This design was run with modified .lib files in place of the original ASAP7 PDK's. Gate delays, capacitances and power were changed (see the excerpt below), so these are not the results of the original ASAP7. The PDK's .lef, .gds and wire RC files are unchanged.

## config.mk

```make
export PLATFORM = asap7
export DESIGN_NAME = keypad_scan
export DESIGN_NICKNAME = d
export VERILOG_FILES = /design/src/rtl/keypad_pkg.sv /design/src/rtl/keypad_scan_sync2.sv /design/src/rtl/keypad_scan.sv
export SDC_FILE = /design/constraint.sdc
export NUM_CORES = 1
export LEC_CHECK = 0
export BUFFER_PORTS_ARGS = -buffer_cell BUFx4_ASAP7_75t_R
export CAP_MARGIN = 20
export CORE_MARGIN = 3
export CORE_UTILIZATION = 35
export CORNER = TC
export CTS_CLUSTER_SIZE = 24
export DETAILED_ROUTE_END_ITERATION = 12
export PLACE_DENSITY = 0.54
export SYNTH_ARGS = -nofsm -noshare
export SYNTH_HDL_FRONTEND = slang
export SYNTH_SLANG_ARGS = --single-unit
export TC_NLDM_LIB_FILES = /design/modified/asap7sc7p5t_AO_RVT_TT_nldm_211120.lib /design/modified/asap7sc7p5t_INVBUF_RVT_TT_nldm_220122.lib /design/modified/asap7sc7p5t_OA_RVT_TT_nldm_211120.lib /design/modified/asap7sc7p5t_SIMPLE_RVT_TT_nldm_211120.lib /design/modified/asap7sc7p5t_SEQ_RVT_TT_nldm_220123.lib
```

## constraint.sdc

```tcl
# times in ps, capacitances in fF
create_clock -name clk -period 420 [get_ports clk]
set_clock_uncertainty 15 [all_clocks]
set_input_delay 84 -clock clk [delete_from_list [all_inputs] [get_ports clk]]
set_output_delay 84 -clock clk [all_outputs]
set_load 5 [all_outputs]
```

## src/rtl/keypad_pkg.sv

```systemverilog
`default_nettype none
// ============================================================================
// Module      : keypad_pkg
// Description : Shared types and constants for the 4x4 keypad scanner
//               (scan states, key map, column reset pattern).
// Revision    : 1.0 - initial release
// ============================================================================
package keypad_pkg;

    typedef enum logic [1:0] {
        ST_SCAN     = 2'd0,
        ST_DEBOUNCE = 2'd1,
        ST_HELD     = 2'd2,
        ST_RELEASE  = 2'd3
    } state_t;

    localparam logic [3:0] c_COL_RESET = 4'b1110;

    // Nibble {col,row} holds the hex code; index 0 is the LSB nibble.
    // col0: 1,4,7,0  col1: 2,5,8,F  col2: 3,6,9,E  col3: A,B,C,D
    localparam logic [63:0] c_KEY_MAP = 64'hDCBA_E963_F852_0741;

    function automatic logic [3:0] key_lookup(input logic [1:0] c, input logic [1:0] r);
        logic [5:0] base;
        base = {c, r, 2'b00};
        return c_KEY_MAP[base +: 4];
    endfunction

    // Index of the lowest-numbered zero bit (active-low lines).
    function automatic logic [1:0] low_index(input logic [3:0] v);
        logic [1:0] idx;
        idx = 2'd3;
        for (int i = 3; i >= 0; i--) begin
            if (!v[i]) idx = 2'(i);
        end
        return idx;
    endfunction

endpackage
`default_nettype wire

```

## src/rtl/keypad_scan_sync2.sv

```systemverilog
`default_nettype none
// ============================================================================
// Module      : sync2
// Description : 4-bit two-flop synchronizer for the keypad row lines,
//               resets to the idle (all ones) level.
// Revision    : 1.0 - initial release
// ============================================================================
module sync2 (
    input  logic       clk,
    input  logic       clr,
    input  logic [3:0] d_i,
    output logic [3:0] q_o
);

    logic [3:0] meta_q;
    logic [3:0] sync_q;

    always_ff @(posedge clk or posedge clr) begin
        if (clr) begin
            meta_q <= 4'hF;
            sync_q <= 4'hF;
        end else begin
            meta_q <= d_i;
            sync_q <= meta_q;
        end
    end

    assign q_o = sync_q;

endmodule
`default_nettype wire

```

## src/rtl/keypad_scan.sv

```systemverilog
`default_nettype none
// ============================================================================
// Module      : keypad_scan
// Description : 4x4 matrix keypad scanner with debounce; one key_valid pulse
//               per accepted press. Optional auto-repeat: KEYPAD_REPEAT_EN.
// Revision    : 1.0 - initial release
// ============================================================================
module keypad_scan
    import keypad_pkg::*;
#(
    parameter int DEBOUNCE_SCANS = 4,
    parameter int REPEAT_SCANS   = 64
) (
    input  logic       clk,
    input  logic       clr,
    input  logic       tick,
    input  logic [3:0] row,
    output logic [3:0] col,
    output logic [3:0] key_code,
    output logic       key_valid,
    output logic       key_down
);

    if (DEBOUNCE_SCANS < 2 || DEBOUNCE_SCANS > 255 || REPEAT_SCANS < 1) begin : g_param_check
        $error("keypad_scan: parameter out of range");
    end

    localparam logic [7:0] c_DEB_LAST = 8'(DEBOUNCE_SCANS - 1);

    state_t     state_q, state_d;
    logic [3:0] col_q, col_d;
    logic [1:0] hit_row_q, hit_row_d;
    logic [1:0] hit_col_q, hit_col_d;
    logic [7:0] cnt_q, cnt_d;
    logic [3:0] code_q, code_d;
    logic       valid_q, valid_d;
    logic       down_q, down_d;

    logic [3:0] row_s;
    logic [3:0] w_col_next;
    logic [7:0] w_cnt_inc;
    logic       w_hit_high;

`ifdef KEYPAD_REPEAT_EN
    localparam logic [15:0] c_REP_LAST = 16'(REPEAT_SCANS - 1);
    logic [15:0] rep_q, rep_d;
`endif

    sync2 u_sync (
        .clk (clk),
        .clr (clr),
        .d_i (row),
        .q_o (row_s)
    );

    assign w_col_next = {col_q[2:0], col_q[3]};
    assign w_cnt_inc  = (cnt_q == 8'hFF) ? cnt_q : cnt_q + 8'd1;
    assign w_hit_high = row_s[hit_row_q];

    always_comb begin
        state_d   = state_q;
        col_d     = col_q;
        hit_row_d = hit_row_q;
        hit_col_d = hit_col_q;
        cnt_d     = cnt_q;
        code_d    = code_q;
        valid_d   = 1'b0;
        down_d    = down_q;
`ifdef KEYPAD_REPEAT_EN
        rep_d     = (state_q == ST_HELD) ? rep_q : 16'd0;
`endif
        if (tick) begin
            case (state_q)
                ST_SCAN: begin
                    if (&row_s) begin
                        col_d = w_col_next;
                    end else begin
                        hit_row_d = low_index(row_s);
                        hit_col_d = low_index(col_q);
                        cnt_d     = 8'd0;
                        state_d   = ST_DEBOUNCE;
                    end
                end
                ST_DEBOUNCE: begin
                    if (w_hit_high) begin
                        state_d = ST_SCAN;
                        col_d   = w_col_next;
                    end else if (cnt_q == c_DEB_LAST) begin
                        cnt_d   = w_cnt_inc;
                        code_d  = key_lookup(hit_col_q, hit_row_q);
                        valid_d = 1'b1;
                        down_d  = 1'b1;
                        state_d = ST_HELD;
                    end else begin
                        cnt_d = w_cnt_inc;
                    end
                end
                ST_HELD: begin
                    if (w_hit_high) begin
                        cnt_d   = 8'd0;
                        state_d = ST_RELEASE;
`ifdef KEYPAD_REPEAT_EN
                        rep_d   = 16'd0;
                    end else if (rep_q == c_REP_LAST) begin
                        rep_d   = 16'd0;
                        valid_d = 1'b1;
                    end else begin
                        rep_d   = rep_q + 16'd1;
`endif
                    end
                end
                ST_RELEASE: begin
                    if (!w_hit_high) begin
                        state_d = ST_HELD;
                    end else if (cnt_q == c_DEB_LAST) begin
                        cnt_d   = w_cnt_inc;
                        down_d  = 1'b0;
                        state_d = ST_SCAN;
                        col_d   = w_col_next;
                    end else begin
                        cnt_d = w_cnt_inc;
                    end
                end
                default: state_d = ST_SCAN;
            endcase
        end
    end

    always_ff @(posedge clk or posedge clr) begin
        if (clr) begin
            state_q   <= ST_SCAN;
            col_q     <= c_COL_RESET;
            hit_row_q <= 2'd0;
            hit_col_q <= 2'd0;
            cnt_q     <= 8'd0;
            code_q    <= 4'd0;
            valid_q   <= 1'b0;
            down_q    <= 1'b0;
        end else begin
            state_q   <= state_d;
            col_q     <= col_d;
            hit_row_q <= hit_row_d;
            hit_col_q <= hit_col_d;
            cnt_q     <= cnt_d;
            code_q    <= code_d;
            valid_q   <= valid_d;
            down_q    <= down_d;
        end
    end

`ifdef KEYPAD_REPEAT_EN
    always_ff @(posedge clk or posedge clr) begin
        if (clr) begin
            rep_q <= 16'd0;
        end else begin
            rep_q <= rep_d;
        end
    end
`endif

    assign col       = col_q;
    assign key_code  = code_q;
    assign key_valid = valid_q;
    assign key_down  = down_q;

endmodule
`default_nettype wire

```

## asap7_excerpts/config.mk

```make
# From asap7/config.mk (excerpt)
# A value set with ?= is a default, which the design's own settings replace.
export DONT_USE_CELLS          = *x1p*_ASAP7* *xp*_ASAP7*
export DONT_USE_CELLS          += SDF* ICG*
export MIN_ROUTING_LAYER       ?= M2
export MIN_CLK_ROUTING_LAYER   ?= M4
export MAX_ROUTING_LAYER       ?= M7
```

## asap7_excerpts/tech.lef

```lef
# From asap7/lef/asap7_tech_1x_201209.lef (excerpt)
LAYER M1
  TYPE ROUTING ;
  DIRECTION VERTICAL ;
  PITCH 0.036 ;
  WIDTH 0.018 ;
END M1
LAYER M2
  TYPE ROUTING ;
  DIRECTION HORIZONTAL ;
  WIDTH 0.018 ;
  PITCH 0.045 0.036 ;
END M2
LAYER M3
  TYPE ROUTING ;
  DIRECTION VERTICAL ;
  PITCH 0.036 ;
  WIDTH 0.018 ;
END M3
LAYER M4
  TYPE ROUTING ;
  DIRECTION HORIZONTAL ;
  PITCH 0.048 ;
  WIDTH 0.024 ;
END M4
LAYER M5
  TYPE ROUTING ;
  DIRECTION VERTICAL ;
  PITCH 0.048 ;
  WIDTH 0.024 ;
END M5
LAYER M6
  TYPE ROUTING ;
  DIRECTION HORIZONTAL ;
  PITCH 0.064 ;
  WIDTH 0.032 ;
END M6
LAYER M7
  TYPE ROUTING ;
  DIRECTION VERTICAL ;
  PITCH 0.064 ;
  WIDTH 0.032 ;
  TYPE ROUTING ;
  DIRECTION VERTICAL ;
END M7
# From asap7/lef/asap7sc7p5t_28_R_1x_220121a.lef (excerpt)
SITE asap7sc7p5t
  CLASS CORE ;
  SIZE 0.054 BY 0.270 ;
END asap7sc7p5t
```

## asap7_excerpts/setRC.tcl

```tcl
# From asap7/setRC.tcl (excerpt)
# kohm/um and fF/um, for estimates until the routed wires are extracted.
set_layer_rc -layer M2 -resistance 4.62311E-02 -capacitance 1.84542E-01
set_layer_rc -layer M3 -resistance 3.63251E-02 -capacitance 1.53955E-01
set_layer_rc -layer M4 -resistance 2.03083E-02 -capacitance 1.89434E-01
set_layer_rc -layer M5 -resistance 1.93005E-02 -capacitance 1.71593E-01
set_layer_rc -layer M6 -resistance 1.18619E-02 -capacitance 1.76146E-01
set_layer_rc -layer M7 -resistance 1.25311E-02 -capacitance 1.47030E-01
set_wire_rc -signal -resistance 3.23151E-02 -capacitance 1.73323E-01
set_wire_rc -clock -resistance 5.13971E-02 -capacitance 1.44549E-01
```

## asap7_excerpts/modified/cells.lib

```liberty
/* modified .lib (not the original values) */
/* Excerpt of the modified library that the flow read. Cells: for some kinds of gate, the type with
   the most instances after synthesis of the first run. Some cells of the worst setup path after
   synthesis of the first run are included. Some of that path's arcs have their delay table, with
   only the index points near the path's slews and loads. Of an arc's conditions, only those that
   set its delay on the path are kept. Further tables are examples, with their first few index
   points only. All files have the units and conditions of the first. Everything else is left out.
   */
/* /design/modified/asap7sc7p5t_AO_RVT_TT_nldm_211120.lib (modified) */
library (asap7sc7p5t_AO_RVT_TT_nldm_211120) {
  delay_model : table_lookup;
  capacitive_load_unit (1,ff);
  leakage_power_unit : "1pW";
  time_unit : "1ps";
  voltage_unit : "1V";
  nom_voltage : 0.7;
  lu_table_template (delay_template_7x7_x1) {
    variable_1 : input_net_transition;
    variable_2 : total_output_net_capacitance;
  }
  cell (AO21x1_ASAP7_75t_R) {
    area : 0.08748;
    leakage_power () {
      value : 241.453;
    }
    pin (Y) {
      direction : output;
      function : "(A1 * A2) + (B)";
      timing () {
        related_pin : "A1";
        timing_sense : positive_unate;
        timing_type : combinational;
        cell_rise (delay_template_7x7_x1) {
          index_1 ("5, 10, 20");
          index_2 ("0.72, 1.44");
          values ( \
            "11.6117, 13.8907", \
            "12.3832, 14.6612", \
            "13.8005, 16.0809" \
          );
        }
      }
    }
    pin (A1) {
      direction : input;
      capacitance : 0.750634;
      rise_capacitance : 0.750634;
      fall_capacitance : 0.739097;
    }
    pin (A2) {
      direction : input;
      capacitance : 0.769527;
      rise_capacitance : 0.769527;
      fall_capacitance : 0.768973;
    }
    pin (B) {
      direction : input;
      capacitance : 0.770495;
      rise_capacitance : 0.762088;
      fall_capacitance : 0.770495;
    }
  }
}
/* /design/modified/asap7sc7p5t_INVBUF_RVT_TT_nldm_220122.lib (modified) */
library (asap7sc7p5t_INVBUF_RVT_TT_nldm_211120) {
  lu_table_template (delay_template_7x7_x1) {
    variable_1 : input_net_transition;
    variable_2 : total_output_net_capacitance;
  }
  power_lut_template (power_template_7x7_x1) {
    variable_1 : input_transition_time;
    variable_2 : total_output_net_capacitance;
  }
  cell (BUFx2_ASAP7_75t_R) {
    area : 0.0729;
    leakage_power () {
      value : 263.302;
    }
    pin (Y) {
      direction : output;
      function : "A";
      timing () {
        related_pin : "A";
        timing_sense : positive_unate;
        timing_type : combinational;
        cell_rise (delay_template_7x7_x1) {
          index_1 ("5, 10, 20");
          index_2 ("1.44, 2.88");
          values ( \
            "15.5966, 18.6502", \
            "17.2338, 20.2232", \
            "20.209, 23.2187" \
          );
        }
      }
    }
    pin (A) {
      direction : input;
      capacitance : 0.646478;
      rise_capacitance : 0.646478;
      fall_capacitance : 0.646418;
    }
  }
  cell (INVx1_ASAP7_75t_R) {
    area : 0.04374;
    leakage_power () {
      value : 104.364;
    }
    pin (Y) {
      direction : output;
      function : "!A";
      internal_power () {
        related_pin : "A";
        rise_power (power_template_7x7_x1) {
          index_1 ("5, 10, 20");
          index_2 ("0.72, 1.44, 2.88");
          values ( \
            "0.125223, 0.1285, 0.130713", \
            "0.119724, 0.122815, 0.123762", \
            "0.117796, 0.11975, 0.123634" \
          );
        }
      }
    }
    pin (A) {
      direction : input;
      capacitance : 0.60133;
      rise_capacitance : 0.60133;
      fall_capacitance : 0.601058;
    }
  }
  cell (INVx6_ASAP7_75t_R) {
    area : 0.11664;
    pin (Y) {
      direction : output;
      function : "!A";
      timing () {
        related_pin : "A";
        timing_sense : negative_unate;
        timing_type : combinational;
        cell_fall (delay_template_7x7_x1) {
          index_1 ("40, 80");
          index_2 ("5.76, 11.52");
          values ( \
            "16.974, 23.4798", \
            "22.2556, 31.2987" \
          );
        }
      }
    }
    pin (A) {
      direction : input;
      capacitance : 3.37797;
      rise_capacitance : 3.37797;
      fall_capacitance : 3.37698;
    }
  }
}
/* /design/modified/asap7sc7p5t_OA_RVT_TT_nldm_211120.lib (modified) */
library (asap7sc7p5t_OA_RVT_TT_nldm_211120) {
  lu_table_template (delay_template_7x7_x1) {
    variable_1 : input_net_transition;
    variable_2 : total_output_net_capacitance;
  }
  power_lut_template (power_template_7x7_x1) {
    variable_1 : input_transition_time;
    variable_2 : total_output_net_capacitance;
  }
  cell (OA211x2_ASAP7_75t_R) {
    area : 0.11664;
    pin (Y) {
      direction : output;
      function : "(A1 * B * C) + (A2 * B * C)";
      timing () {
        related_pin : "C";
        timing_sense : positive_unate;
        timing_type : combinational;
        when : "(A1 * A2 * B)";
        cell_fall (delay_template_7x7_x1) {
          index_1 ("20, 40");
          index_2 ("1.44, 2.88, 5.76");
          values ( \
            "47.1565, 51.7195, 58.8989", \
            "55.7469, 60.3032, 67.5266" \
          );
        }
      }
    }
    pin (A1) {
      direction : input;
      capacitance : 0.458806;
      rise_capacitance : 0.454136;
      fall_capacitance : 0.458806;
    }
    pin (A2) {
      direction : input;
      capacitance : 0.485894;
      rise_capacitance : 0.485652;
      fall_capacitance : 0.485894;
    }
    pin (B) {
      direction : input;
      capacitance : 0.370183;
      rise_capacitance : 0.370183;
      fall_capacitance : 0.364296;
    }
    pin (C) {
      direction : input;
      capacitance : 0.380187;
      rise_capacitance : 0.380187;
      fall_capacitance : 0.372105;
    }
  }
  cell (OA21x2_ASAP7_75t_R) {
    area : 0.10206;
    leakage_power () {
      value : 243.616;
    }
    pin (Y) {
      direction : output;
      function : "(A1 * B) + (A2 * B)";
      internal_power () {
        related_pin : "B";
        when : "(!A1 * A2)";
        rise_power (power_template_7x7_x1) {
          index_1 ("5, 10");
          index_2 ("1.44, 2.88, 5.76");
          values ( \
            "0.200809, 0.210513, 0.220359", \
            "0.196528, 0.20594, 0.216037" \
          );
        }
      }
    }
    pin (A1) {
      direction : input;
      capacitance : 0.521403;
      rise_capacitance : 0.514316;
      fall_capacitance : 0.521403;
    }
    pin (A2) {
      direction : input;
      capacitance : 0.549798;
      rise_capacitance : 0.548889;
      fall_capacitance : 0.549798;
    }
    pin (B) {
      direction : input;
      capacitance : 0.538295;
      rise_capacitance : 0.538295;
      fall_capacitance : 0.531204;
    }
  }
}
/* /design/modified/asap7sc7p5t_SIMPLE_RVT_TT_nldm_211120.lib (modified) */
library (asap7sc7p5t_SIMPLE_RVT_TT_nldm_211120) {
  lu_table_template (delay_template_7x7_x1) {
    variable_1 : input_net_transition;
    variable_2 : total_output_net_capacitance;
  }
  cell (AND4x1_ASAP7_75t_R) {
    area : 0.10206;
    leakage_power () {
      value : 220.185;
    }
    pin (Y) {
      direction : output;
      function : "(A * B * C * D)";
    }
    pin (A) {
      direction : input;
      capacitance : 0.790845;
      rise_capacitance : 0.789306;
      fall_capacitance : 0.790845;
    }
    pin (B) {
      direction : input;
      capacitance : 0.734853;
      rise_capacitance : 0.734853;
      fall_capacitance : 0.719755;
    }
    pin (C) {
      direction : input;
      capacitance : 0.730574;
      rise_capacitance : 0.730574;
      fall_capacitance : 0.713;
    }
    pin (D) {
      direction : input;
      capacitance : 0.755146;
      rise_capacitance : 0.755146;
      fall_capacitance : 0.737887;
    }
  }
  cell (AND5x1_ASAP7_75t_R) {
    area : 0.11664;
    pin (Y) {
      direction : output;
      function : "(A * B * C * D * E)";
      timing () {
        related_pin : "D";
        timing_sense : positive_unate;
        timing_type : combinational;
        cell_rise (delay_template_7x7_x1) {
          index_1 ("20, 40");
          index_2 ("5.76, 11.52, 23.04");
          values ( \
            "46.6516, 64.0721, 97.8576", \
            "48.9288, 66.3471, 100.141" \
          );
        }
      }
    }
    pin (A) {
      direction : input;
      capacitance : 0.685554;
      rise_capacitance : 0.683012;
      fall_capacitance : 0.685554;
    }
    pin (B) {
      direction : input;
      capacitance : 0.62199;
      rise_capacitance : 0.62199;
      fall_capacitance : 0.607783;
    }
    pin (C) {
      direction : input;
      capacitance : 0.620756;
      rise_capacitance : 0.620756;
      fall_capacitance : 0.604998;
    }
    pin (D) {
      direction : input;
      capacitance : 0.62267;
      rise_capacitance : 0.62267;
      fall_capacitance : 0.605505;
    }
    pin (E) {
      direction : input;
      capacitance : 0.671682;
      rise_capacitance : 0.671682;
      fall_capacitance : 0.653183;
    }
  }
  cell (MAJx2_ASAP7_75t_R) {
    area : 0.13122;
    leakage_power () {
      value : 271.365;
    }
    pin (Y) {
      direction : output;
      function : "(A * B) + (A * C) + (B * C)";
      timing () {
        related_pin : "A";
        timing_sense : positive_unate;
        timing_type : combinational;
        cell_rise (delay_template_7x7_x1) {
          index_1 ("5, 10, 20");
          index_2 ("1.44, 2.88, 5.76");
          values ( \
            "18.0994, 21.3111, 26.7643", \
            "19.3314, 22.5367, 27.9897", \
            "22.0331, 25.2259, 30.6781" \
          );
        }
      }
    }
    pin (A) {
      direction : input;
      capacitance : 0.549809;
      rise_capacitance : 0.549474;
      fall_capacitance : 0.549809;
    }
    pin (B) {
      direction : input;
      capacitance : 1.03749;
      rise_capacitance : 1.02927;
      fall_capacitance : 1.03749;
    }
    pin (C) {
      direction : input;
      capacitance : 0.882289;
      rise_capacitance : 0.882289;
      fall_capacitance : 0.881524;
    }
  }
  cell (NAND2x1_ASAP7_75t_R) {
    area : 0.08748;
    leakage_power () {
      value : 119.519;
    }
    pin (Y) {
      direction : output;
      function : "(!A) + (!B)";
      timing () {
        related_pin : "A";
        timing_sense : negative_unate;
        timing_type : combinational;
        cell_rise (delay_template_7x7_x1) {
          index_1 ("5, 10");
          index_2 ("0.72, 1.44");
          values ( \
            "7.99037, 10.2728", \
            "9.31123, 11.6686" \
          );
        }
      }
    }
    pin (A) {
      direction : input;
      capacitance : 1.0595;
      rise_capacitance : 1.0595;
      fall_capacitance : 1.02075;
    }
    pin (B) {
      direction : input;
      capacitance : 1.05965;
      rise_capacitance : 1.05806;
      fall_capacitance : 1.05965;
    }
  }
  cell (NOR2x1_ASAP7_75t_R) {
    area : 0.08748;
    leakage_power () {
      value : 152.637;
    }
    pin (Y) {
      direction : output;
      function : "(!A * !B)";
      timing () {
        related_pin : "B";
        timing_sense : negative_unate;
        timing_type : combinational;
        cell_rise (delay_template_7x7_x1) {
          index_1 ("20, 40");
          index_2 ("0.72, 1.44, 2.88");
          values ( \
            "14.979, 19.3067, 26.3801", \
            "19.1242, 24.905, 33.9899" \
          );
        }
      }
    }
    pin (A) {
      direction : input;
      capacitance : 1.04141;
      rise_capacitance : 1.00229;
      fall_capacitance : 1.04141;
    }
    pin (B) {
      direction : input;
      capacitance : 1.05787;
      rise_capacitance : 1.05787;
      fall_capacitance : 1.0553;
    }
  }
  cell (OR2x2_ASAP7_75t_R) {
    area : 0.08748;
    pin (Y) {
      direction : output;
      function : "(A) + (B)";
      timing () {
        related_pin : "B";
        timing_sense : positive_unate;
        timing_type : combinational;
        cell_rise (delay_template_7x7_x1) {
          index_1 ("10, 20, 40");
          index_2 ("1.44, 2.88");
          values ( \
            "13.9032, 16.3574", \
            "16.2819, 18.6715", \
            "20.2399, 22.6805" \
          );
        }
      }
    }
    pin (A) {
      direction : input;
      capacitance : 0.673934;
      rise_capacitance : 0.658959;
      fall_capacitance : 0.673934;
    }
    pin (B) {
      direction : input;
      capacitance : 0.692616;
      rise_capacitance : 0.692616;
      fall_capacitance : 0.691013;
    }
  }
  cell (OR3x1_ASAP7_75t_R) {
    area : 0.08748;
    leakage_power () {
      value : 155.095;
    }
    pin (Y) {
      direction : output;
      function : "(A) + (B) + (C)";
    }
    pin (A) {
      direction : input;
      capacitance : 0.786707;
      rise_capacitance : 0.786707;
      fall_capacitance : 0.783918;
    }
    pin (B) {
      direction : input;
      capacitance : 0.735572;
      rise_capacitance : 0.720518;
      fall_capacitance : 0.735572;
    }
    pin (C) {
      direction : input;
      capacitance : 0.735953;
      rise_capacitance : 0.719494;
      fall_capacitance : 0.735953;
    }
  }
  cell (TIEHIx1_ASAP7_75t_R) {
    area : 0.04374;
    leakage_power () {
      value : 1.88519;
    }
    pin (H) {
      direction : output;
      function : "1";
    }
  }
  cell (XNOR2x2_ASAP7_75t_R) {
    area : 0.16038;
    leakage_power () {
      value : 506.189;
    }
    pin (Y) {
      direction : output;
      function : "(A * B) + (!A * !B)";
      timing () {
        related_pin : "A";
        timing_sense : positive_unate;
        timing_type : combinational;
        when : "B";
        cell_rise (delay_template_7x7_x1) {
          index_1 ("5, 10");
          index_2 ("1.44, 2.88");
          values ( \
            "17.6518, 20.6308", \
            "18.5825, 21.5612" \
          );
        }
      }
    }
    pin (A) {
      direction : input;
      capacitance : 1.22555;
      rise_capacitance : 1.22018;
      fall_capacitance : 1.22555;
    }
    pin (B) {
      direction : input;
      capacitance : 1.18484;
      rise_capacitance : 1.18484;
      fall_capacitance : 1.05307;
    }
  }
}
/* /design/modified/asap7sc7p5t_SEQ_RVT_TT_nldm_220123.lib (modified) */
library (asap7sc7p5t_SEQ_RVT_TT_nldm_220123) {
  lu_table_template (delay_template_7x7) {
    variable_1 : input_net_transition;
    variable_2 : total_output_net_capacitance;
  }
  power_lut_template (passive_power_template_7x1) {
    variable_1 : input_transition_time;
  }
  cell (DFFASRHQNx1_ASAP7_75t_R) {
    area : 0.37908;
    leakage_power () {
      value : 510.742;
    }
    pin (QN) {
      direction : output;
      function : "IQN";
      timing () {
        related_pin : "CLK";
        timing_sense : non_unate;
        timing_type : rising_edge;
        cell_rise (delay_template_7x7) {
          index_1 ("5, 10, 20");
          index_2 ("2.88, 5.76, 11.52");
          values ( \
            "72.8018, 88.6017, 115.793", \
            "74.738, 90.539, 117.731", \
            "78.5052, 94.3006, 121.516" \
          );
        }
      }
    }
    pin (CLK) {
      direction : input;
      capacitance : 0.513818;
      rise_capacitance : 0.513818;
      fall_capacitance : 0.511817;
      internal_power () {
        when : "(!D * !RESETN * !SETN * !QN)";
        rise_power (passive_power_template_7x1) {
          index_1 ("5, 10, 20");
          values ( \
            "0.320417, 0.31693, 0.311074" \
          );
        }
      }
    }
    pin (D) {
      direction : input;
      capacitance : 0.623464;
      rise_capacitance : 0.623464;
      fall_capacitance : 0.620218;
    }
    pin (RESETN) {
      direction : input;
      capacitance : 0.821167;
      rise_capacitance : 0.821167;
      fall_capacitance : 0.81843;
    }
    pin (SETN) {
      direction : input;
      capacitance : 1.19819;
      rise_capacitance : 1.19574;
      fall_capacitance : 1.19819;
    }
    ff (IQN,IQNN) {
      clear : "!SETN";
      clocked_on : "CLK";
      next_state : "!D";
      preset : "!RESETN";
    }
  }
}
```

(results with the modified .lib)
Word level (Yosys, flattened, before mapping)
Cells that the tools add are included.

Add/subtract/negate cells: 1. Multipliers: 0. Divide/modulo/power cells: 0. Order comparisons: 1. Equal/unequal tests: 15. Shift operators: 1. Muxes and demuxes: 35. Bitwise logic cells: 2. Reductions and logical operators: 10.

Operator list (count): indexed part select 64 x 7 -> 4 bit, first input constant (1); two-way mux 8 bit (5); case mux 8 bit (4 select lines) (1); two-way mux 2 bit (10); two-way mux 4 bit (4); != test 2 bit, second input constant (8); case mux 4 bit (3 select lines) (1); AND reduction 6 bit (2); two-way mux 1 bit (11); AND reduction 5 bit (2); adder 8 x 1 -> 8 bit, second input constant (1); == test 8 x 2 -> 1 bit, second input constant (1); == test 8 bit, second input constant (1); case mux 2 bit (4 select lines) (1); AND reduction 4 bit (2); != test 3 bit, second input constant (2); == test 2 bit, second input constant (2); < comparator 2 x 3 -> 1 bit, second input constant (1); AND reduction 3 bit (1); nonzero test 3 bit (1); binary-select mux 1 bit (select 2 bit) (1); == test 2 x 1 -> 1 bit, second input constant (1); zero test 2 bit (1); inverter 1 bit (2); 2 further kinds (2).

Bits in registers: 32. Latch bits: 0. Memory bits (writable): 0. ROM bits: 0. Output and inout bits: 10. Word-level logic and storage cells: 75. Memories kept: 0.

Logic depth before layout (Yosys ltp)
Gate-level depths: netlist of the first run.

Depth in word-level cells: 5. Depth in mapped cells: 7. Mapped depth without buffers: 6.

Modules after synthesis
From an unflattened synthesis of the first run, not the netlist that was laid out.

Cell total of the unflattened synthesis: 184. Area, all modules: 25.880 sq um.

Modules (own cells, without submodules): keypad_scan (instances 1, cells each 166, area each 22.147 sq um); sync2 (instances 1, cells each 18, area each 3.732 sq um).

Least setup slack after synthesis of the first run
No wires, ideal clock.

Path kind: reg-to-reg. From: register hit_row_q[1]. To: register code_q[3], in the netlist key_code[3]. Arrival time: 272.1 ps. Data required time: 383.7 ps. Setup slack: 111.6 ps. Stages on the path, launching flop included: 7. Buffers on the path: 0. Clock period less this slack: 308.4 ps. Cell sequence: DFFASRHQNx1 INVx6 OA211x2 NOR2x1 AND5x1 OR2x2 OA21x2.

Cells in the longest elaborated chain, start to end: 4. Elaborated cells on any way between the ends: 5. Those cells by class: 1 x shift; 2 x mux; 1 x bitwise; 1 x reduce/logical.

RTL lines: from (decl) (RTL line keypad_scan.sv:32) `logic [1:0] hit_row_q, hit_row_d;`; from (signal assigned) (RTL line keypad_scan.sv:142) `hit_row_q <= hit_row_d;`; parallel branches: the longest is 4 deep, another holds indexed part select 64 x 7 -> 4 bit; to (signal assigned) (RTL line keypad_scan.sv:145) `code_q <= code_d;`; to (decl) (RTL line keypad_scan.sv:35) `logic [3:0] code_q, code_d;`.

Parallel ways; which one is timed is not known. The select of a mux whose other input is x is not followed. A chain may end at the register's enable or synchronous reset.

Worst setup path after layout of the first run
From: register hit_row_q[0]. To: register cnt_q[2].

Cells in the longest elaborated chain, start to end: 4. Elaborated cells on any way between the ends: 6. Those cells by class: 3 x eq/ne; 2 x mux; 1 x reduce/logical.

RTL lines: binary-select mux 1 bit (select 2 bit) (*) (RTL line keypad_scan.sv:58) `assign w_hit_high = row_s[hit_row_q];`; two-way mux 1 bit (implied by the code) (*) (RTL line keypad_scan.sv:58); != test 2 bit (no source line); AND reduction 5 bit (no source line) (*); to (signal assigned) (RTL line keypad_scan.sv:144) `cnt_q <= cnt_d;`; to (decl) (RTL line keypad_scan.sv:34) `logic [7:0] cnt_q, cnt_d;`.

Every way passes the cells marked *; elsewhere a longest branch is shown, timed or not. The select of a mux whose other input is x is not followed.

Cells and area after synthesis of the first run, for the excerpt's cell types
Instances and area: INVx1 (count 37, total area 1.618 sq um); DFFASRHQNx1 (count 32, total area 12.131 sq um); NOR2x1 (count 12, total area 1.050 sq um); OA21x2 (count 11, total area 1.123 sq um); NAND2x1 (count 11, total area 0.962 sq um); AO21x1 (count 10, total area 0.875 sq um); AND4x1 (count 7, total area 0.714 sq um); OR3x1 (count 7, total area 0.612 sq um); OA211x2 (count 5, total area 0.583 sq um); OR2x2 (count 4, total area 0.350 sq um); XNOR2x2 (count 2, total area 0.321 sq um); AND5x1 (count 2, total area 0.233 sq um); BUFx2 (count 2, total area 0.146 sq um); MAJx2 (count 1, total area 0.131 sq um); INVx6 (count 1, total area 0.117 sq um); TIEHIx1 (count 1, total area 0.044 sq um); types not in the excerpt (15) (count 31, total area 3.791 sq um); all cells (count 176, total area 24.801 sq um).

Slew, load and delay along the worst setup path after synthesis of the first run
No wires, ideal clock.

Path kind: reg-to-reg. Clock arrival at the launching flip-flop: 0.0 ps.

Arcs: DFFASRHQNx1 (timing arc CLK->QN, edge in and out rise->rise, input transition 0.0 ps, fanout 6, output load 6.54 fF, arc delay 90.3 ps); INVx6 (timing arc A->Y, edge in and out rise->fall, input transition 78.0 ps, fanout 7, output load 5.66 fF, arc delay 21.8 ps); OA211x2 (timing arc C->Y, edge in and out fall->fall, input transition 25.6 ps, fanout 3, output load 2.30 fF, arc delay 52.3 ps); NOR2x1 (timing arc B->Y, edge in and out fall->rise, input transition 20.8 ps, fanout 3, output load 2.81 fF, arc delay 26.3 ps); AND5x1 (timing arc D->Y, edge in and out rise->rise, input transition 36.9 ps, fanout 5, output load 3.59 fF, arc delay 42.0 ps); OR2x2 (timing arc B->Y, edge in and out rise->rise, input transition 30.8 ps, fanout 1, output load 0.54 fF, arc delay 16.9 ps); OA21x2 (timing arc B->Y, edge in and out rise->rise, input transition 6.5 ps, fanout 1, output load 0.62 fF, arc delay 22.5 ps).

Arrival time: 272.1 ps. Data required time: 383.7 ps. Setup slack: 111.6 ps.

(results with the modified .lib)
==> results of run 1 <==
[layer usage]
layer,vias up,global-route usage [%],share of wire (%)
M7,-,0,0
M6,0,0,0
M4,12,1.46,9.0
M2,912,5.80,44
M5,0,0.858,1.7
M3,64,4.44,45
M1,664,-,-
[worst reg2reg max path: cells and delay by family, from the launching register on]
| family | cells | stage delay (ps) |
|---|---|---|
| simple gates | 3 | 75 |
| compound gates | 3 | 123 |
| flops | 1 | 118 |
[flip-flops by register name (all words and copies together), names as in the netlist]
signal / cells
key_down: 1
key_valid: 1
hit_row_q: 2
cnt_q: 8
u_sync.q_o: 4
key_code: 4
state_q: 2
hit_col_q: 2
col: 4
u_sync.meta_q: 4
[cell families after synthesis]
kind of cell    after synthesis  synth area share, %
compound gates               41                 18.8
xor+xnor                      2                 1.29
fa+ha+maj                     1                0.529
buf+inv                      42                 8.99
flops                        32                 48.9
other cells                   1                0.176
simple gates                 57                 21.3
[report_power, final]
| group | switching (mW) | leakage [nW] | internal (mW) |
|---|---|---|---|
| combinational | 0.119 | 24.1 | 0.134 |
| clock | 0.0336 | 1.51 | 0.0281 |
| sequential | 0.0414 | 10.0 | 0.147 |
[worst paths after layout]
kind | cells after the start | slack, ps | endpoint
max reg2reg | 6 | 71 | cnt_q[2]
min | 1 | 20 | u_sync.meta_q[1]
max | 6 | 71 | cnt_q[2]
max in group asynchronous | 3 | 265 | key_down
min reg2reg | 1 | 37 | u_sync.q_o[2]
min in group asynchronous | 2 | 44 | key_code[1]
[area by class of cell]
class,instances,share of cell area [%]
flip-flops and latches,32,40.5
multi-input cells,101,34.7
clock inverters,2,0.438
clock buffers,6,1.90
inverters,38,5.85
repair buffers,18,6.04
well taps,60,5.85
tie cells,32,4.68
[placed cells by master, fill, tap and decap left out, drive strengths merged, types with 4 or more instances in the layout]
master	Yosys	layout
AO21	10	10
AND4	7	7
TIEHI	1	32
DFFASRHQN	32	32
NAND2	11	11
AND2	4	4
BUF	4	24
OR2	4	4
NOR2	12	12
OA211	5	5
OA21	11	11
INV	38	40
AND3	5	5
AO221	6	6
OR3	7	7
==> flow_summary_export.csv, run 1 <==
group,metric,value,unit
drt,vias,1652,
yosys,yosysTopAreaCellShare,48.9,%
place,postPlaceCellArea,29.2,um2
floorplanning,initial_core_util,36.6,%
drt,drt-m2-wl,185,um
status,status,"completed",
yosys,synthArstFlopShare,100,%
drt,drc,0,
drt,ant_nets,0,
place,dp_slack,80.8,ps
worst_setup_path,critical_path_buf_inv_count,0,
global_routing,grt_overflow,0,
timing,tns,0,ps
yosys,yosysSeqAreaShare,48.9,%
worst_setup_path,setup.worst_path.start,"hit_row_q[0]",
layout,fin_util,44.2,%
pwr,p_leak,35.6,nW
worst_setup_path,startpoint_type,"flop",
global_routing,grt_start_max_net_pins,19,
min_path,hold_path.class,"in -> reg",
yosys,ys.flop_type,"DFFASRHQNx1",
yosys,ys_seq_elements,32,
timing,rsz0062_at_grt,"no",
yosys,synth_common_cells,"INVx1, DFFASRHQNx1, NOR2x1",
drt,drt_iter0_drc,71,
cts,ctsResizeCount,0,
cts,cts_made_buffers,5,
floorplanning,num_rows,30,
drt,wl_per_cell,1.45,um
yosys,ys.warnings.count,1,
drt,route.m4.wl,38,um
worst_setup_path,crit_path_cell_trace,"NAND2x1 > OA211x2 > OR2x2 > AO33x2 > NAND2x1 > AO221x2",
yosys,yosysTopAreaCell,"DFFASRHQNx1",
timing,slew_headroom,60.9,%
yosys,synth_area,24.8,um2
worst_setup_path,cp.arrival,365,ps
layout,seqCellArea,12.1,um2
pwr,max-vdd-ir-drop,2340,uV
layout,n_antenna_cell,0,
drt,dr.pass1.iters,4,
timing,period_share,83.1,%
worst_setup_path,r2r-start,"hit_row_q[0]",
drt,finalWirelength,420,um
timing,drv_slew,0,
global_routing,grt_usage,2.56,%
floorplanning,ioPinCount,17,
cts,cts_setup_buffers,0,
place,gp_congestion,0.541,
cts,cts.sinks,32,
cts,clkTransAtPathRegs,31,ps
place,dp_cells,281,
yosys,post_synth_inst_count,176,
worst_setup_path,cp_slowest_cell,"DFFASRHQNx1",
worst_setup_path,cp_max_fo,12,
worst_setup_path,required,436,ps
yosys,ys_types,31,
layout,final_layout_size_suffix_gt1_share,24.5,%
cts,root_buffer,"BUFx2",
cts,cts_max_path_buffers,2,
layout,fin_cells,289,
timing,setup_ws,71.2,ps
floorplanning,dieArea,208,um2
cts,cts_tree,"built",
timing,period_minus_slack,349,ps
worst_setup_path,end_kind,"flop",
drt,vias_per_cell,5.72,
global_routing,grt_pass1_wl,694,um
global_routing,grt_pass1_vias,1457,
floorplanning,core,67.8,um2
timing,setup_violations,0,
pwr,power,503,uW
timing,fmax,2.87,GHz
worst_setup_path,timing.critical_path.mode_cell,"NAND2x1",
worst_setup_path,critPathTopFamily,"compound AO/OA/AOI/OAI gates",
yosys,yosysMostFrequentCell,"INVx1",
layout,final_nets,235,
timing,finalHoldViolations,0,
floorplanning,dieHeight,14.4,um
floorplanning,dieWidth,14.4,um
timing,whs,19.9,ps
place,dp_hpwl,325,um
drt,wl_m3,188,um
place,io_buffers,16,
layout,fillers,363,
layout,multi_input_area,10.4,um2
timing,worst_pin_slew,125,ps
min_path,worstHoldStart,"row[1]",
worst_setup_path,critPathMaxStageDelay,118,ps
cts,h-tree-depth,2,
yosys,synth_area_leaders,"DFFASRHQNx1, INVx1, OA21x2, NOR2x1, NAND2x1",
cts,cts-hold-fix-buffers,0,
cts,clk_latency,48,ps
yosys,syn-mean-instance-area,0.141,um2
layout,fin_area,29.9,um2
worst_setup_path,crit_type,"reg -> reg",
layout,areaGrowthSynthToFinish,20.7,%
job,drv_cap,0,
pwr,power_density,16800,nW/um2
(Power assumes the default switching activity.)
==> inputs of run 2 (changes only) <==
--- a/config.mk
+++ b/config.mk
@@ -12,7 +12,7 @@
 export CORNER = TC
 export CTS_CLUSTER_SIZE = 24
 export DETAILED_ROUTE_END_ITERATION = 12
-export PLACE_DENSITY = 0.54
+export PLACE_DENSITY = 0.55
 export SYNTH_ARGS = -nofsm -noshare
 export SYNTH_HDL_FRONTEND = slang
 export SYNTH_SLANG_ARGS = --single-unit
==> constraint.sdc (replaced) <==
# times in ps, capacitances in fF
create_clock -name clk -period 290 [get_ports clk]
set_clock_uncertainty 15 [all_clocks]
set_input_delay 58 -clock clk [delete_from_list [all_inputs] [get_ports clk]]
set_output_delay 58 -clock clk [all_outputs]
set_load 5 [all_outputs]
(results with the modified .lib)
==> run 2 against run 1 <==
Worst hold slack worse by 11 ps; worst setup slack worse by 67 ps; sequential share of layout area down 3.5 points; power up 61%; global-route usage up 0.17 points; count of clock-buffer cells in the layout unchanged; cell count up 10%; sequential power up 32%; via count up 5.4%.
==> flow_summary_export.csv, run 2 (synthesis gave the netlist of run 1 again) <==
group,metric,value,unit
layout,fin_util,48.4,%
place,postPlaceCellArea,31.4,um2
timing,worst_pin_slew,132,ps
floorplanning,dieArea,208,um2
layout,final_nets,265,
drt,wl_per_cell,1.42,um
layout,final_layout_size_suffix_gt1_share,34.7,%
worst_setup_path,crit_type,"reg -> reg",
timing,fmax,3.50,GHz
min_path,hold_path.class,"in -> reg",
place,gp_congestion,0.537,
worst_setup_path,cp_max_fo,5,
timing,tns,0,ps
global_routing,grt_start_max_net_pins,21,
timing,finalHoldViolations,0,
worst_setup_path,crit_path_cell_trace,"NAND2x1 > OA211x2 > OR2x2 > AO33x2 > BUFx3 > AND4x1 > AO21x1",
worst_setup_path,critical_path_buf_inv_count,1,
worst_setup_path,cp.arrival,302,ps
layout,seqCellArea,12.1,um2
drt,drt_iter0_drc,32,
global_routing,grt_usage,2.73,%
layout,final_cell_mix,"INVx1, DFFASRHQNx1, TIEHIx1, BUFx3, BUFx4",
drt,drc,0,
floorplanning,ioPinCount,17,
job,drv_cap,0,
pwr,max-vdd-ir-drop,3770,uV
layout,n_antenna_cell,0,
global_routing,grt_overflow,0,
layout,largest_register,"cnt_q",
timing,drv_slew,0,
layout,largest_register_ffs,8,
floorplanning,dieWidth,14.4,um
place,dp_hpwl,346,um
place,io_buffers,16,
worst_setup_path,required,306,ps
worst_setup_path,startpoint_type,"flop",
timing,period_share,98.5,%
cts,cts_tree,"built",
pwr,p_leak,43.2,nW
layout,multi_input_area,10.7,um2
layout,fillers,365,
worst_setup_path,critPathTopFamily,"flip-flops",
layout,fin_cells,319,
pwr,power_density,24700,nW/um2
cts,cts.sinks,32,
timing,rsz0062_at_grt,"yes",
floorplanning,core,67.8,um2
cts,cts_made_buffers,5,
status,status,"completed",
layout,areaGrowthSynthToFinish,32.3,%
global_routing,grt_pass1_vias,1528,
worst_setup_path,end_kind,"flop",
worst_setup_path,critPathMaxStageDelay,89,ps
floorplanning,initial_core_util,36.6,%
cts,root_buffer,"BUFx2",
worst_setup_path,cp_slowest_cell,"DFFASRHQNx1",
layout,layout_commonest_cell,"INVx1",
cts,clkTransAtPathRegs,31,ps
timing,setup_ws,4.36,ps
drt,vias,1742,
floorplanning,num_rows,30,
place,dp_cells,302,
timing,period_minus_slack,286,ps
timing,slew_headroom,58.6,%
drt,finalWirelength,452,um
drt,ant_nets,0,
drt,vias_per_cell,5.46,
cts,clk_latency,49,ps
cts,h-tree-depth,2,
timing,setup_violations,0,
cts,cts_max_path_buffers,2,
drt,dr.pass1.iters,3,
place,dp_slack,-0.0509,ps
pwr,power,810,uW
timing,whs,8.68,ps
global_routing,grt_pass1_wl,746,um
layout,fin_area,32.8,um2
floorplanning,dieHeight,14.4,um
-- run 2: cell types whose count changed in the layout (fill, tap and decap cells not counted), sizes merged --
cell / before / now
BUF: 24 / 54
-- run 2: where the power goes --
group          switching [mW]  internal [mW]  leakage [nW]
registers              0.0356          0.213          10.0
clock network          0.0497         0.0408          1.51
logic                   0.215          0.256          31.6
total                   0.300          0.510          43.2
-- run 2: cell type report --
| cell class | count | share of cell area, % |
|---|---|---|
| tie cells | 32 | 4.27 |
| clock inverters | 2 | 0.400 |
| multi-input cells | 101 | 32.6 |
| clock buffers | 6 | 1.73 |
| inverters | 38 | 5.33 |
| repair buffers | 48 | 13.3 |
| flip-flops and latches | 32 | 37.0 |
| well taps | 60 | 5.33 |
-- run 2: what timing repair did --
item / in CTS / in global routing
pin swaps: 1 / 8
hold buffers: 4 / 0
endpoints found under the hold margin: 4 / 0
setup buffers: 2 / 3
gates cloned: 0 / 0
gates resized for setup: 0 / 0
endpoints found under the setup margin: 10 / 6
-- run 2: path summary, 6_finish.rpt --
| kind | from | to | slack [ps] | cells past startpoint |
|---|---|---|---|---|
| min reg2reg | u_sync.meta_q[2] | u_sync.q_o[2] | 37 | 1 |
| max in group asynchronous | clr | cnt_q[4] | 152 | 3 |
| min in group asynchronous | clr | cnt_q[2] | 20 | 2 |
| max reg2reg | u_sync.q_o[0] | cnt_q[0] | 4 | 7 |
| min | row[3] | u_sync.meta_q[3] | 9 | 2 |
| max | u_sync.q_o[0] | cnt_q[0] | 4 | 7 |
-- run 2: metal layers --
metal	track usage, %	vias to the layer above	wire, um
M7	0	-	0
M4	1.45	10	37
M6	0	0	0
M3	4.86	44	206
M1	-	724	-
M5	0.686	0	7
M2	6.32	964	201
==> inputs of run 3 (changes only) <==
--- a/config.mk
+++ b/config.mk
@@ -12,7 +12,7 @@
 export CORNER = TC
 export CTS_CLUSTER_SIZE = 24
 export DETAILED_ROUTE_END_ITERATION = 12
-export PLACE_DENSITY = 0.55
+export PLACE_DENSITY = 0.54
 export SYNTH_ARGS = -nofsm -noshare
 export SYNTH_HDL_FRONTEND = slang
 export SYNTH_SLANG_ARGS = --single-unit
==> constraint.sdc (replaced) <==
# times in ps, capacitances in fF
create_clock -name clk -period 270 [get_ports clk]
set_clock_uncertainty 15 [all_clocks]
set_input_delay 54 -clock clk [delete_from_list [all_inputs] [get_ports clk]]
set_output_delay 54 -clock clk [all_outputs]
set_load 5 [all_outputs]
(results with the modified .lib)
==> run 3 against run 2 <==
The run now ends with setup timing unresolved; maximum frequency shrank 0.25%; register-to-register slack got worse by 21 ps; global-route usage is 0.080 points higher; critical endpoint unchanged; largest cell class unchanged; highest routed layer unchanged.
==> flow_summary_export.csv, run 3 (synthesis gave the netlist of run 1 again) <==
group,metric,value,unit
worst_setup_path,ff2ff_setup_slack,-16,ps
place,io_buffers,16,
timing,drv_slew,0,
status,violations,"setup timing",
status,status,"finished with violations",
worst_setup_path,required,287,ps
timing,slew_headroom,81.3,%
worst_setup_path,crit_path_cell_trace,"NAND2x1 > OA211x2 > OR2x2 > AO33x2 > BUFx6f > AND4x1 > AO21x1",
cts,clkTransAtPathRegs,34,ps
drt,vias,1846,
timing,finalHoldViolations,0,
global_routing,grt_pass1_wl,779,um
timing,rsz0062_at_grt,"yes",
global_routing,grt_start_max_net_pins,33,
worst_setup_path,cp_max_fo,6,
worst_setup_path,critPathTopFamily,"flip-flops",
cts,cts_made_buffers,5,
floorplanning,ioPinCount,17,
worst_setup_path,r2r-start,"u_sync.q_o[0]",
layout,n_antenna_cell,0,
cts,h-tree-depth,2,
floorplanning,core,67.8,um2
worst_setup_path,cp_slowest_cell,"DFFASRHQNx1",
layout,final_nets,277,
timing,worst_pin_slew,59.7,ps
floorplanning,dieHeight,14.4,um
layout,fin_util,50.5,%
floorplanning,dieWidth,14.4,um
worst_setup_path,r2r-end,"cnt_q[0]",
cts,cts.sinks,32,
worst_setup_path,reg2reg_depth,7,
layout,layout_commonest_cell,"INVx1",
layout,largest_register,"cnt_q",
drt,ant_nets,0,
worst_setup_path,end_kind,"flop",
pwr,power,903,uW
pwr,max-vdd-ir-drop,4390,uV
layout,largest_register_ffs,8,
floorplanning,initial_core_util,36.6,%
timing,setup_ws,-16.3,ps
worst_setup_path,critical_path_buf_inv_count,1,
place,dp_hpwl,345,um
layout,areaGrowthSynthToFinish,38.0,%
drt,drc,0,
job,drv_cap,0,
drt,vias_per_cell,5.58,
place,gp_congestion,0.534,
cts,cts_max_path_buffers,2,
timing,setup_violations,18,
worst_setup_path,critPathMaxStageDelay,91,ps
drt,drt_iter0_drc,57,
layout,final_layout_size_suffix_gt1_share,39.5,%
drt,wl_per_cell,1.38,um
global_routing,grt_usage,2.81,%
layout,fin_area,34.2,um2
floorplanning,num_rows,30,
pwr,p_leak,47.9,nW
global_routing,grt_overflow,0,
worst_setup_path,startpoint_type,"flop",
timing,fmax,3.49,GHz
drt,dr.pass1.iters,2,
global_routing,grt_pass1_vias,1658,
cts,cts_tree,"built",
worst_setup_path,crit_type,"reg -> reg",
cts,clk_latency,50,ps
worst_setup_path,cp.arrival,303,ps
timing,period_minus_slack,286,ps
place,postPlaceCellArea,32.1,um2
min_path,hold_path.class,"in -> async",
place,dp_cells,309,
layout,fin_cells,331,
timing,period_share,106,%
floorplanning,dieArea,208,um2
timing,whs,9.49,ps
pwr,power_density,26400,nW/um2
cts,root_buffer,"BUFx2",
layout,final_cell_mix,"INVx1, DFFASRHQNx1, TIEHIx1, BUFx3, BUFx4",
drt,finalWirelength,457,um
run 3: cell count changes in the layout (fill, tap and decap cells not counted), sizes merged:
cell,previous run,this run
BUF,54,66
run 3: repair_timing:
item                       CTS  global route
gates resized for setup      4             1
hold endpoints to repair     4             2
hold buffers                 6             2
setup endpoints to repair   19            20
pin swaps                   14             9
setup buffers                4             2
run 3: how the worst max path moves through the flow:
stage                        startpoint        to  cells after the start
after floorplan            hit_row_q[1]  cnt_q[2]                      7
after global placement     hit_row_q[1]  cnt_q[2]                      5
after detailed placement   hit_row_q[1]  key_down                      6
after CTS                 u_sync.q_o[0]  cnt_q[0]                      7
after global routing       hit_row_q[0]  cnt_q[0]                      8
final                     u_sync.q_o[0]  cnt_q[0]                      7
run 3: through the flow:
stage	setup WS (ps)	setup TNS, ps
after floorplan	-33.6	-413
after global placement	-16.8	-239
after detailed placement	-19.0	-260
after CTS	-14.9	-134
after global routing	-22.5	-303
final	-16.3	-159
run 3: report_power, final:
part / internal [mW] / leakage, nW / total, mW / switching (mW)
clock network: 0.0455 / 1.72 / 0.103 / 0.0575
logic: 0.295 / 36.2 / 0.541 / 0.246
registers: 0.228 / 10.0 / 0.258 / 0.0300
run 3: metal layers:
metal	vias up	GRT usage (%)	wire (um)
M1	748	-	-
M7	-	0	0
M5	0	0.686	8
M3	61	5.06	212
M4	10	1.48	38
M6	0	0	0
M2	1027	6.45	198
run 3: worst min-delay path: stages:
cell and delay, ps:
BUFx4 20, INVx2 9, BUFx6f 29
run 3: layout make-up:
class,count,area (um2)
tie cells,32,1.40
clock buffers,6,0.569
fillers,365,33.6
multi-input cells,101,10.8
flip-flops and latches,32,12.1
well taps,60,1.75
repair buffers,60,5.60
clock inverters,2,0.190
inverters,38,1.76
